<file path="config.mk">
export PLATFORM = ihp-sg13g2
export DESIGN_NAME = bcd_stopwatch_scan
export DESIGN_NICKNAME = d
export VERILOG_FILES = /design/src/rtl/bcd_stopwatch_scan_pkg.sv /design/src/rtl/bcd_stopwatch_scan_seg_scan_mux.sv /design/src/rtl/bcd_stopwatch_scan.sv
export SDC_FILE = /design/constraint.sdc
export NUM_CORES = 1
export LEC_CHECK = 0
export BUFFER_PORTS_ARGS = -buffer_cell sg13g2_buf_4
export CAP_MARGIN = 25
export CORE_ASPECT_RATIO = 1.4
export CORE_MARGIN = 20
export CORE_UTILIZATION = 61
export CTS_CLUSTER_SIZE = 8
export DETAILED_ROUTE_END_ITERATION = 16
export PLACE_DENSITY = 0.82
export SLEW_MARGIN = 10
export SYNTH_ARGS = -nofsm -noshare
export SYNTH_HDL_FRONTEND = slang
export SYNTH_SLANG_ARGS = --single-unit
</file>
<file path="constraint.sdc">
create_clock -name clk -period 3.4 [get_ports clk]
set_input_delay 0.17 -clock clk [delete_from_list [all_inputs] [get_ports clk]]
set_output_delay 0.17 -clock clk [all_outputs]
set_load 0.01 [all_outputs]
</file>
<file path="src/rtl/bcd_stopwatch_scan_pkg.sv">
`default_nettype none
// ============================================================================
//  Module   : stopwatch_pkg
//  Purpose  : Shared types, 7-segment constants and the segment decoder
//             used by the BCD stopwatch and its display scan multiplexer.
//  Contents : bcd_t      - one BCD digit (0..9)
//             SEG_*      - active-low common-anode codes, dp bit (bit7) = 1
//             seg_decode - BCD digit + dp request -> active-low segment byte
//  Revision : 1.0 - initial release
// ============================================================================
package stopwatch_pkg;

  typedef logic [3:0] bcd_t;

  // Active-low segment codes, bit7 = dp, bits6:0 = g..a.
  localparam logic [7:0] SEG_D0    = 8'hC0;
  localparam logic [7:0] SEG_D1    = 8'hF9;
  localparam logic [7:0] SEG_D2    = 8'hA4;
  localparam logic [7:0] SEG_D3    = 8'hB0;
  localparam logic [7:0] SEG_D4    = 8'h99;
  localparam logic [7:0] SEG_D5    = 8'h92;
  localparam logic [7:0] SEG_D6    = 8'h82;
  localparam logic [7:0] SEG_D7    = 8'hF8;
  localparam logic [7:0] SEG_D8    = 8'h80;
  localparam logic [7:0] SEG_D9    = 8'h90;
  localparam logic [7:0] SEG_BLANK = 8'hFF;

  // Non-decimal codes fall back to blank so a corrupted digit never lights
  // a misleading pattern.
  function automatic logic [7:0] seg_decode(input bcd_t bcd, input logic dp_on);
    logic [7:0] s;
    case (bcd)
      4'd0:    s = SEG_D0;
      4'd1:    s = SEG_D1;
      4'd2:    s = SEG_D2;
      4'd3:    s = SEG_D3;
      4'd4:    s = SEG_D4;
      4'd5:    s = SEG_D5;
      4'd6:    s = SEG_D6;
      4'd7:    s = SEG_D7;
      4'd8:    s = SEG_D8;
      4'd9:    s = SEG_D9;
      default: s = SEG_BLANK;
    endcase
    if (dp_on) begin
      s[7] = 1'b0;
    end
    return s;
  endfunction

endpackage : stopwatch_pkg
`default_nettype wire

</file>
<file path="src/rtl/bcd_stopwatch_scan_seg_scan_mux.sv">
`default_nettype none
// ============================================================================
//  Module   : seg_scan_mux
//  Purpose  : Time-multiplexed common-anode 7-segment driver. Steps a digit
//             index every SCAN_DIV clocks and registers the matching segment
//             pattern and one-hot common together.
//  Ports    : clk      - system clock
//             nrst     - asynchronous active-low reset
//             digits_i - packed BCD digits, digit i at [4*i+3:4*i]
//             seg_o    - active-low segments, bit7 = dp, bits6:0 = g..a
//             com_o    - active-low one-hot digit select, com_o[i] = digit i
//  Revision : 1.0 - initial release
// ============================================================================
module seg_scan_mux
  import stopwatch_pkg::*;
#(
  parameter int N_DIGITS = 5,
  parameter int SCAN_DIV = 25000,
  parameter int DP_POS   = 2,
  parameter bit BLANK_LZ = 1'b0
) (
  input  logic                  clk,
  input  logic                  nrst,
  input  logic [N_DIGITS*4-1:0] digits_i,
  output logic [7:0]            seg_o,
  output logic [N_DIGITS-1:0]   com_o
);

  localparam int SW = $clog2(SCAN_DIV);
  localparam int IW = $clog2(N_DIGITS);

  logic [SW-1:0]       div_q, div_d;
  logic [IW-1:0]       idx_q, idx_d;
  logic [7:0]          seg_q, seg_d;
  logic [N_DIGITS-1:0] com_q, com_d;
  logic [N_DIGITS-1:0] blank;
  logic                scan_tc;
  bcd_t                cur;
  logic                cur_dp;
  logic                cur_blank;

  // Leading-zero mask: walk from the most significant digit down, blanking
  // while every digit seen so far is zero. Digits at or below DP_POS always
  // show, so "0.00" style readouts keep their integer zero.
  always_comb begin
    logic all_zero;
    blank    = '0;
    all_zero = 1'b1;
    for (int i = N_DIGITS - 1; i >= 0; i--) begin
      all_zero = all_zero && (digits_i[i*4 +: 4] == 4'd0);
      if (BLANK_LZ && (i > DP_POS) && all_zero) begin
        blank[i] = 1'b1;
      end
    end
  end

  // Select the digit currently being scanned.
  always_comb begin
    cur       = '0;
    cur_dp    = 1'b0;
    cur_blank = 1'b0;
    for (int i = 0; i < N_DIGITS; i++) begin
      if (idx_q == IW'(i)) begin
        cur       = digits_i[i*4 +: 4];
        cur_dp    = (i == DP_POS);
        cur_blank = blank[i];
      end
    end
  end

  // Divider, index advance and the registered seg/com pair. seg and com are
  // both derived from idx_q, so they always switch on the same edge.
  always_comb begin
    scan_tc = (div_q == SW'(SCAN_DIV - 1));
    div_d   = scan_tc ? '0 : div_q + SW'(1);
    idx_d   = idx_q;
    if (scan_tc) begin
      idx_d = (idx_q == IW'(N_DIGITS - 1)) ? '0 : idx_q + IW'(1);
    end
    seg_d = cur_blank ? SEG_BLANK : seg_decode(cur, cur_dp);
    com_d = ~(N_DIGITS'(1) << idx_q);
  end

  always_ff @(posedge clk or negedge nrst) begin
    if (!nrst) begin
      div_q <= '0;
      idx_q <= '0;
      seg_q <= SEG_BLANK;
      com_q <= '1;
    end else begin
      div_q <= div_d;
      idx_q <= idx_d;
      seg_q <= seg_d;
      com_q <= com_d;
    end
  end

  assign seg_o = seg_q;
  assign com_o = com_q;

endmodule : seg_scan_mux
`default_nettype wire

</file>
<file path="src/rtl/bcd_stopwatch_scan.sv">
`default_nettype none
// ============================================================================
//  Module   : bcd_stopwatch_scan
//  Purpose  : N-digit BCD stopwatch with run/pause, synchronous clear,
//             lap-hold and overflow flag, driving a multiplexed common-anode
//             7-segment display.
//  Ports    : clk    - system clock
//             nrst   - asynchronous active-low reset
//             run_i  - level, 1 = count, 0 = pause
//             clr_i  - synchronous clear, active-high
//             lap_i  - asynchronous; each rising edge toggles display hold
//             seg_o  - active-low segments, bit7 = dp, bits6:0 = g..a
//             com_o  - active-low one-hot digit select
//             held_o - display hold active
//             ovf_o  - sticky overflow flag
//  Revision : 1.0 - initial release
// ============================================================================
module bcd_stopwatch_scan
  import stopwatch_pkg::*;
#(
  parameter int N_DIGITS = 5,
  parameter int TICK_DIV = 500000,
  parameter int SCAN_DIV = 25000,
  parameter int DP_POS   = 2,
  parameter bit WRAP     = 1'b1,
  parameter bit BLANK_LZ = 1'b0
) (
  input  logic                clk,
  input  logic                nrst,
  input  logic                run_i,
  input  logic                clr_i,
  input  logic                lap_i,
  output logic [7:0]          seg_o,
  output logic [N_DIGITS-1:0] com_o,
  output logic                held_o,
  output logic                ovf_o
);

  localparam int PW = $clog2(TICK_DIV);
  localparam int CW = N_DIGITS * 4;

  logic [PW-1:0] presc_q, presc_d;
  logic          tick;
  logic [CW-1:0] cnt_q, cnt_d;
  logic [CW-1:0] latch_q, latch_d;
  logic          ovf_q, ovf_d;
  logic          held_q, held_d;
  // lap_q[0], lap_q[1]: synchroniser stages; lap_q[2]: previous synced level
  logic [2:0]    lap_q, lap_d;
  logic          lap_rise;

  // Prescaler only advances while running, so a pause keeps the partial tick.
  always_comb begin
    presc_d = presc_q;
    tick    = 1'b0;
    if (clr_i) begin
      presc_d = '0;
    end else if (run_i) begin
      if (presc_q == PW'(TICK_DIV - 1)) begin
        presc_d = '0;
        tick    = 1'b1;
      end else begin
        presc_d = presc_q + PW'(1);
      end
    end
  end

  // BCD counter with full same-cycle carry ripple. The all-9s case is handled
  // apart from the ripple so wrap and saturate share one detection point.
  always_comb begin
    logic all9;
    logic carry;
    cnt_d = cnt_q;
    ovf_d = ovf_q;
    all9  = 1'b1;
    carry = 1'b1;
    for (int i = 0; i < N_DIGITS; i++) begin
      all9 = all9 && (cnt_q[i*4 +: 4] == 4'd9);
    end
    if (clr_i) begin
      cnt_d = '0;
      ovf_d = 1'b0;
    end else if (tick) begin
      if (all9) begin
        ovf_d = 1'b1;
        if (WRAP) begin
          cnt_d = '0;
        end
      end else begin
        for (int i = 0; i < N_DIGITS; i++) begin
          if (carry) begin
            if (cnt_q[i*4 +: 4] == 4'd9) begin
              cnt_d[i*4 +: 4] = 4'd0;
            end else begin
              cnt_d[i*4 +: 4] = cnt_q[i*4 +: 4] + 4'd1;
              carry           = 1'b0;
            end
          end
        end
      end
    end
  end

  // Lap synchroniser and hold toggle. On clear every stage is forced high:
  // if lap is already high nothing changes, and if it is low the falling
  // level just drains through, so no spurious rising edge can appear.
  always_comb begin
    lap_d    = {lap_q[1], lap_q[0], lap_i};
    held_d   = held_q;
    lap_rise = lap_q[1] & ~lap_q[2];
    if (clr_i) begin
      lap_d  = 3'b111;
      held_d = 1'b0;
    end else if (lap_rise) begin
      held_d = ~held_q;
    end
  end

  // Display latch follows the counter one cycle behind unless held.
  always_comb begin
    latch_d = held_q ? latch_q : cnt_q;
  end

  always_ff @(posedge clk or negedge nrst) begin
    if (!nrst) begin
      presc_q <= '0;
      cnt_q   <= '0;
      latch_q <= '0;
      ovf_q   <= 1'b0;
      held_q  <= 1'b0;
      lap_q   <= '0;
    end else begin
      presc_q <= presc_d;
      cnt_q   <= cnt_d;
      latch_q <= latch_d;
      ovf_q   <= ovf_d;
      held_q  <= held_d;
      lap_q   <= lap_d;
    end
  end

  seg_scan_mux #(
    .N_DIGITS (N_DIGITS),
    .SCAN_DIV (SCAN_DIV),
    .DP_POS   (DP_POS),
    .BLANK_LZ (BLANK_LZ)
  ) u_scan (
    .clk      (clk),
    .nrst     (nrst),
    .digits_i (latch_q),
    .seg_o    (seg_o),
    .com_o    (com_o)
  );

  assign held_o = held_q;
  assign ovf_o  = ovf_q;

endmodule : bcd_stopwatch_scan
`default_nettype wire
</file>
==> metrics.yaml <==
power:
  vdd_ir_drop_max_mv: 1.56
  power_leakage_nw: 323
  total_power_w: 0.00213
  power.density_cell_area_nw_per_um2: 233
sta:
  layout_min_cycle_time_ns: 1.54
  finalWorstSetupSlack_ns: 1.86
  maxClockFrequency_mhz: 648
  grt_setup_unrepaired: "no"
  slew-limit-headroom_pct: 87.7
  fanout_violations: 1
  finClkSkew_ns: 0.00362
  transition_at_the_pin_with_the_smallest_max_transition_slack_ns: 0.308
  timing.final.hold_violations: 0
  report.final.slew_viol_count: 0
  timing.final.crit_share_pct: 45.4
  tns_ns: 0
  setup_viol_count_final: 0
global_route:
  grt_pass1_vias: 3109
  use_metal2_pct: 19.6
  grt_pass1_wl_mm: 18.7
  global_route.peak_usage_layer: "Metal2"
  grt.metal3_usage_pct: 8.16
  metal4_usage_pct: 0
  maximum_number_of_pins_on_one_net_before_global_route_repair: 17
  grtUsageTotal_pct: 6.53
  global_route.overflow_total: 0
  initial_antenna_violation_count: 0
placement:
  dpl.hpwl_mm: 8.88
  post-place-ws_ns: 1.85
  place_congestion: 0.473
  port_buffers: 19
  placed_area_um2: 8680
hold_path:
  holdCritPathClass: "primary input to register"
cts:
  cts_setup_buffers: 0
  clock_path_buffers: 2
  numCtsBuffers: 17
  post_cts_resized: 0
  cts.sinks: 94
  cts_htree_levels: 4
  ctsRootBufferMaster: "sg13g2_buf_4"
  cts-hold-fix-buffers: 1
  worstSkewPairLatency_ns: 0.33
  worst_setup_hold_path_clk_slew_ns: 0.03
  cts_tree: "built"
synthesis:
  synth.cell_area_um2: 8520
  netlist_top_cells_area: "sg13g2_dfrbpq_1 (54%), sg13g2_mux2_1 (5.5%), sg13g2_nor2_1 (4.5%)"
  netlist.area_leader.share_pct: 54.0
  synth_warnings: 2
  post_synthesis_cell_type_count: 31
  synthCells: 478
  post_synth.cell_area_avg_um2: 17.8
  seq_area_frac_synth_pct: 54.0
  synth.largest_area_cell: "sg13g2_dfrbpq_1"
  synth_nets: 483
  yosys_register_bits: 94
worst_setup_path:
  critical_path_peak_fanout: 8
  startpoint_type: "register"
  crit_type: "register to register"
  worst_ep_required_time_ns: 3.61
  critPathCaptureType: "register"
  worstPathArrival_ns: 1.75
floorplanning:
  well_tap_count: 0
  floorplan.die.height_um: 180
  floorplan.core_area_um2: 13500
  ioPinCount: 20
  initial_cell_density_of_the_core_pct: 63.0
  floorplan.die_area_um2: 25200
  std_cell_rows: 36
  die_w_um: 140
route:
  drc_violation_total_after_the_first_tritonroute_iteration: 138
  detail_route.vias_per_cell: 6.15
  remaining_drc_errors: 0
  wire_per_inst_um: 22.2
  detailroute.via_count: 3167
  final_antenna_net_count: 0
  finalWirelength_mm: 11.4
  detailedRoute.firstPassIterationCount: 4
final_layout:
  final_design_area_no_fill_um2: 9130
  synthToLayoutAreaGrowth_pct: 7.18
  fillCellCount: 632
  finish.net_count: 520
  n_antenna_cell: 0
  final_layout_size_suffix_gt1_share_pct: 8.35
  final_cell_mix: "sg13g2_dfrbpq_1 (94), sg13g2_nor2_1 (53), sg13g2_nand2_1 (34)"
  final_common_cell: "sg13g2_dfrbpq_1"
run_status:
  status: "finished, violations left"
  failed_checks: "fanout limit"
run:
  cap_viol_max_count: 0
==> final timing paths <==
kind	from	to	slack, ns	cells after the start
setup / recovery	presc_q[0]$_DFFE_PN0P_	cnt_q[13]$_DFFE_PN0P_	1.86	7
hold / removal	run_i	presc_q[0]$_DFFE_PN0P_	0.03	3
setup reg to reg	presc_q[0]$_DFFE_PN0P_	cnt_q[13]$_DFFE_PN0P_	1.86	7
hold reg to reg	u_scan.idx_q[2]$_DFFE_PN0P_	u_scan.com_o[1]$_DFF_PN1_	0.27	1
max in group asynchronous	nrst	u_scan.div_q[7]$_DFF_PN0_	2.06	6
min in group asynchronous	nrst	lap_q[0]$_DFF_PN0_	0.39	2
==> area by class of cell <==
type | instances | area (um2) | area share [%]
sequential | 94 | 4600 | 50.4
multi-input combinational | 322 | 3430 | 37.5
timing repair buffer | 54 | 557 | 6.10
clock buffer | 17 | 392 | 4.29
inverter | 26 | 142 | 1.55
clock inverter | 2 | 10.9 | 0.119
==> flip-flops by register name, summed over array words and instances (netlist names) <==
name / flops
presc_q: 19
u_scan.seg_o: 8
u_scan.com_o: 4
ovf_o: 1
u_scan.idx_q: 3
cnt_q: 20
lap_q: 3
held_o: 1
u_scan.div_q: 15
latch_q: 20
==> worst max-delay path: stages (launching register included) <==
cell and delay (ns):
sg13g2_dfrbpq_1 0.22, sg13g2_nand3_1 0.21, sg13g2_nor4_1 0.26, sg13g2_and4_1 0.22, sg13g2_buf_1 0.18, sg13g2_nand2_2 0.09
sg13g2_or3_1 0.16, sg13g2_a21oi_1 0.07
==> through the flow <==
stage / hold slack [ns] / utilization [%] / instances
floorplan: 0.262 / - / 478
global placement: 0.252 / 64.2 / 493
detailed placement: 0.257 / 64.2 / 493
CTS: 0.00985 / 67.3 / 513
global route: 0.0295 / 67.5 / 515
finish: 0.0336 / 67.5 / 515
==> where the power goes <==
group          switching (W)  total [W]  internal (W)
clock network       0.000253   0.000610      0.000356
logic              0.0000248  0.0000387     0.0000139
registers         0.00000224    0.00148       0.00148
==> Yosys cell counts <==
cell and count:
sg13g2_dfrbpq_1 94, sg13g2_nor2_1 53, sg13g2_nand2_1 34, sg13g2_inv_1 26
sg13g2_mux2_1 26, sg13g2_buf_1 23, sg13g2_xor2_1 23, sg13g2_nor2b_1 21
sg13g2_a21oi_1 20, sg13g2_xnor2_1 18, sg13g2_nand3_1 16, sg13g2_o21ai_1 16
sg13g2_nand4_1 15, sg13g2_and2_1 10, sg13g2_nand2b_1 9, sg13g2_nor3_1 9
sg13g2_or2_1 9, sg13g2_a21o_1 8, sg13g2_a22oi_1 7, sg13g2_buf_2 7
sg13g2_nand3b_1 6, sg13g2_and3_1 5, sg13g2_and4_1 5, sg13g2_buf_4 5
sg13g2_nor3_2 3, sg13g2_nor4_1 3, sg13g2_nor4_2 2, sg13g2_or3_1 2
sg13g2_a21oi_2 1, sg13g2_buf_16 1, sg13g2_nand2_2 1
==> layer usage <==
layer,vias up,wire [um]
Metal5,-,0
Metal4,0,406
Metal3,65,4000
Metal2,1366,7030
Metal1,1736,-
==> cells by family (layout without fill, tap and decap cells) <==
family | after synthesis | in the layout | synth area share [%]
flops | 94 | 94 | 54.0
simple gates | 203 | 203 | 21.6
mux | 26 | 26 | 5.54
compound gates | 52 | 52 | 6.09
buf+inv | 62 | 99 | 5.75
xor+xnor | 41 | 41 | 6.98
Power figures use the tool's default switching activity.
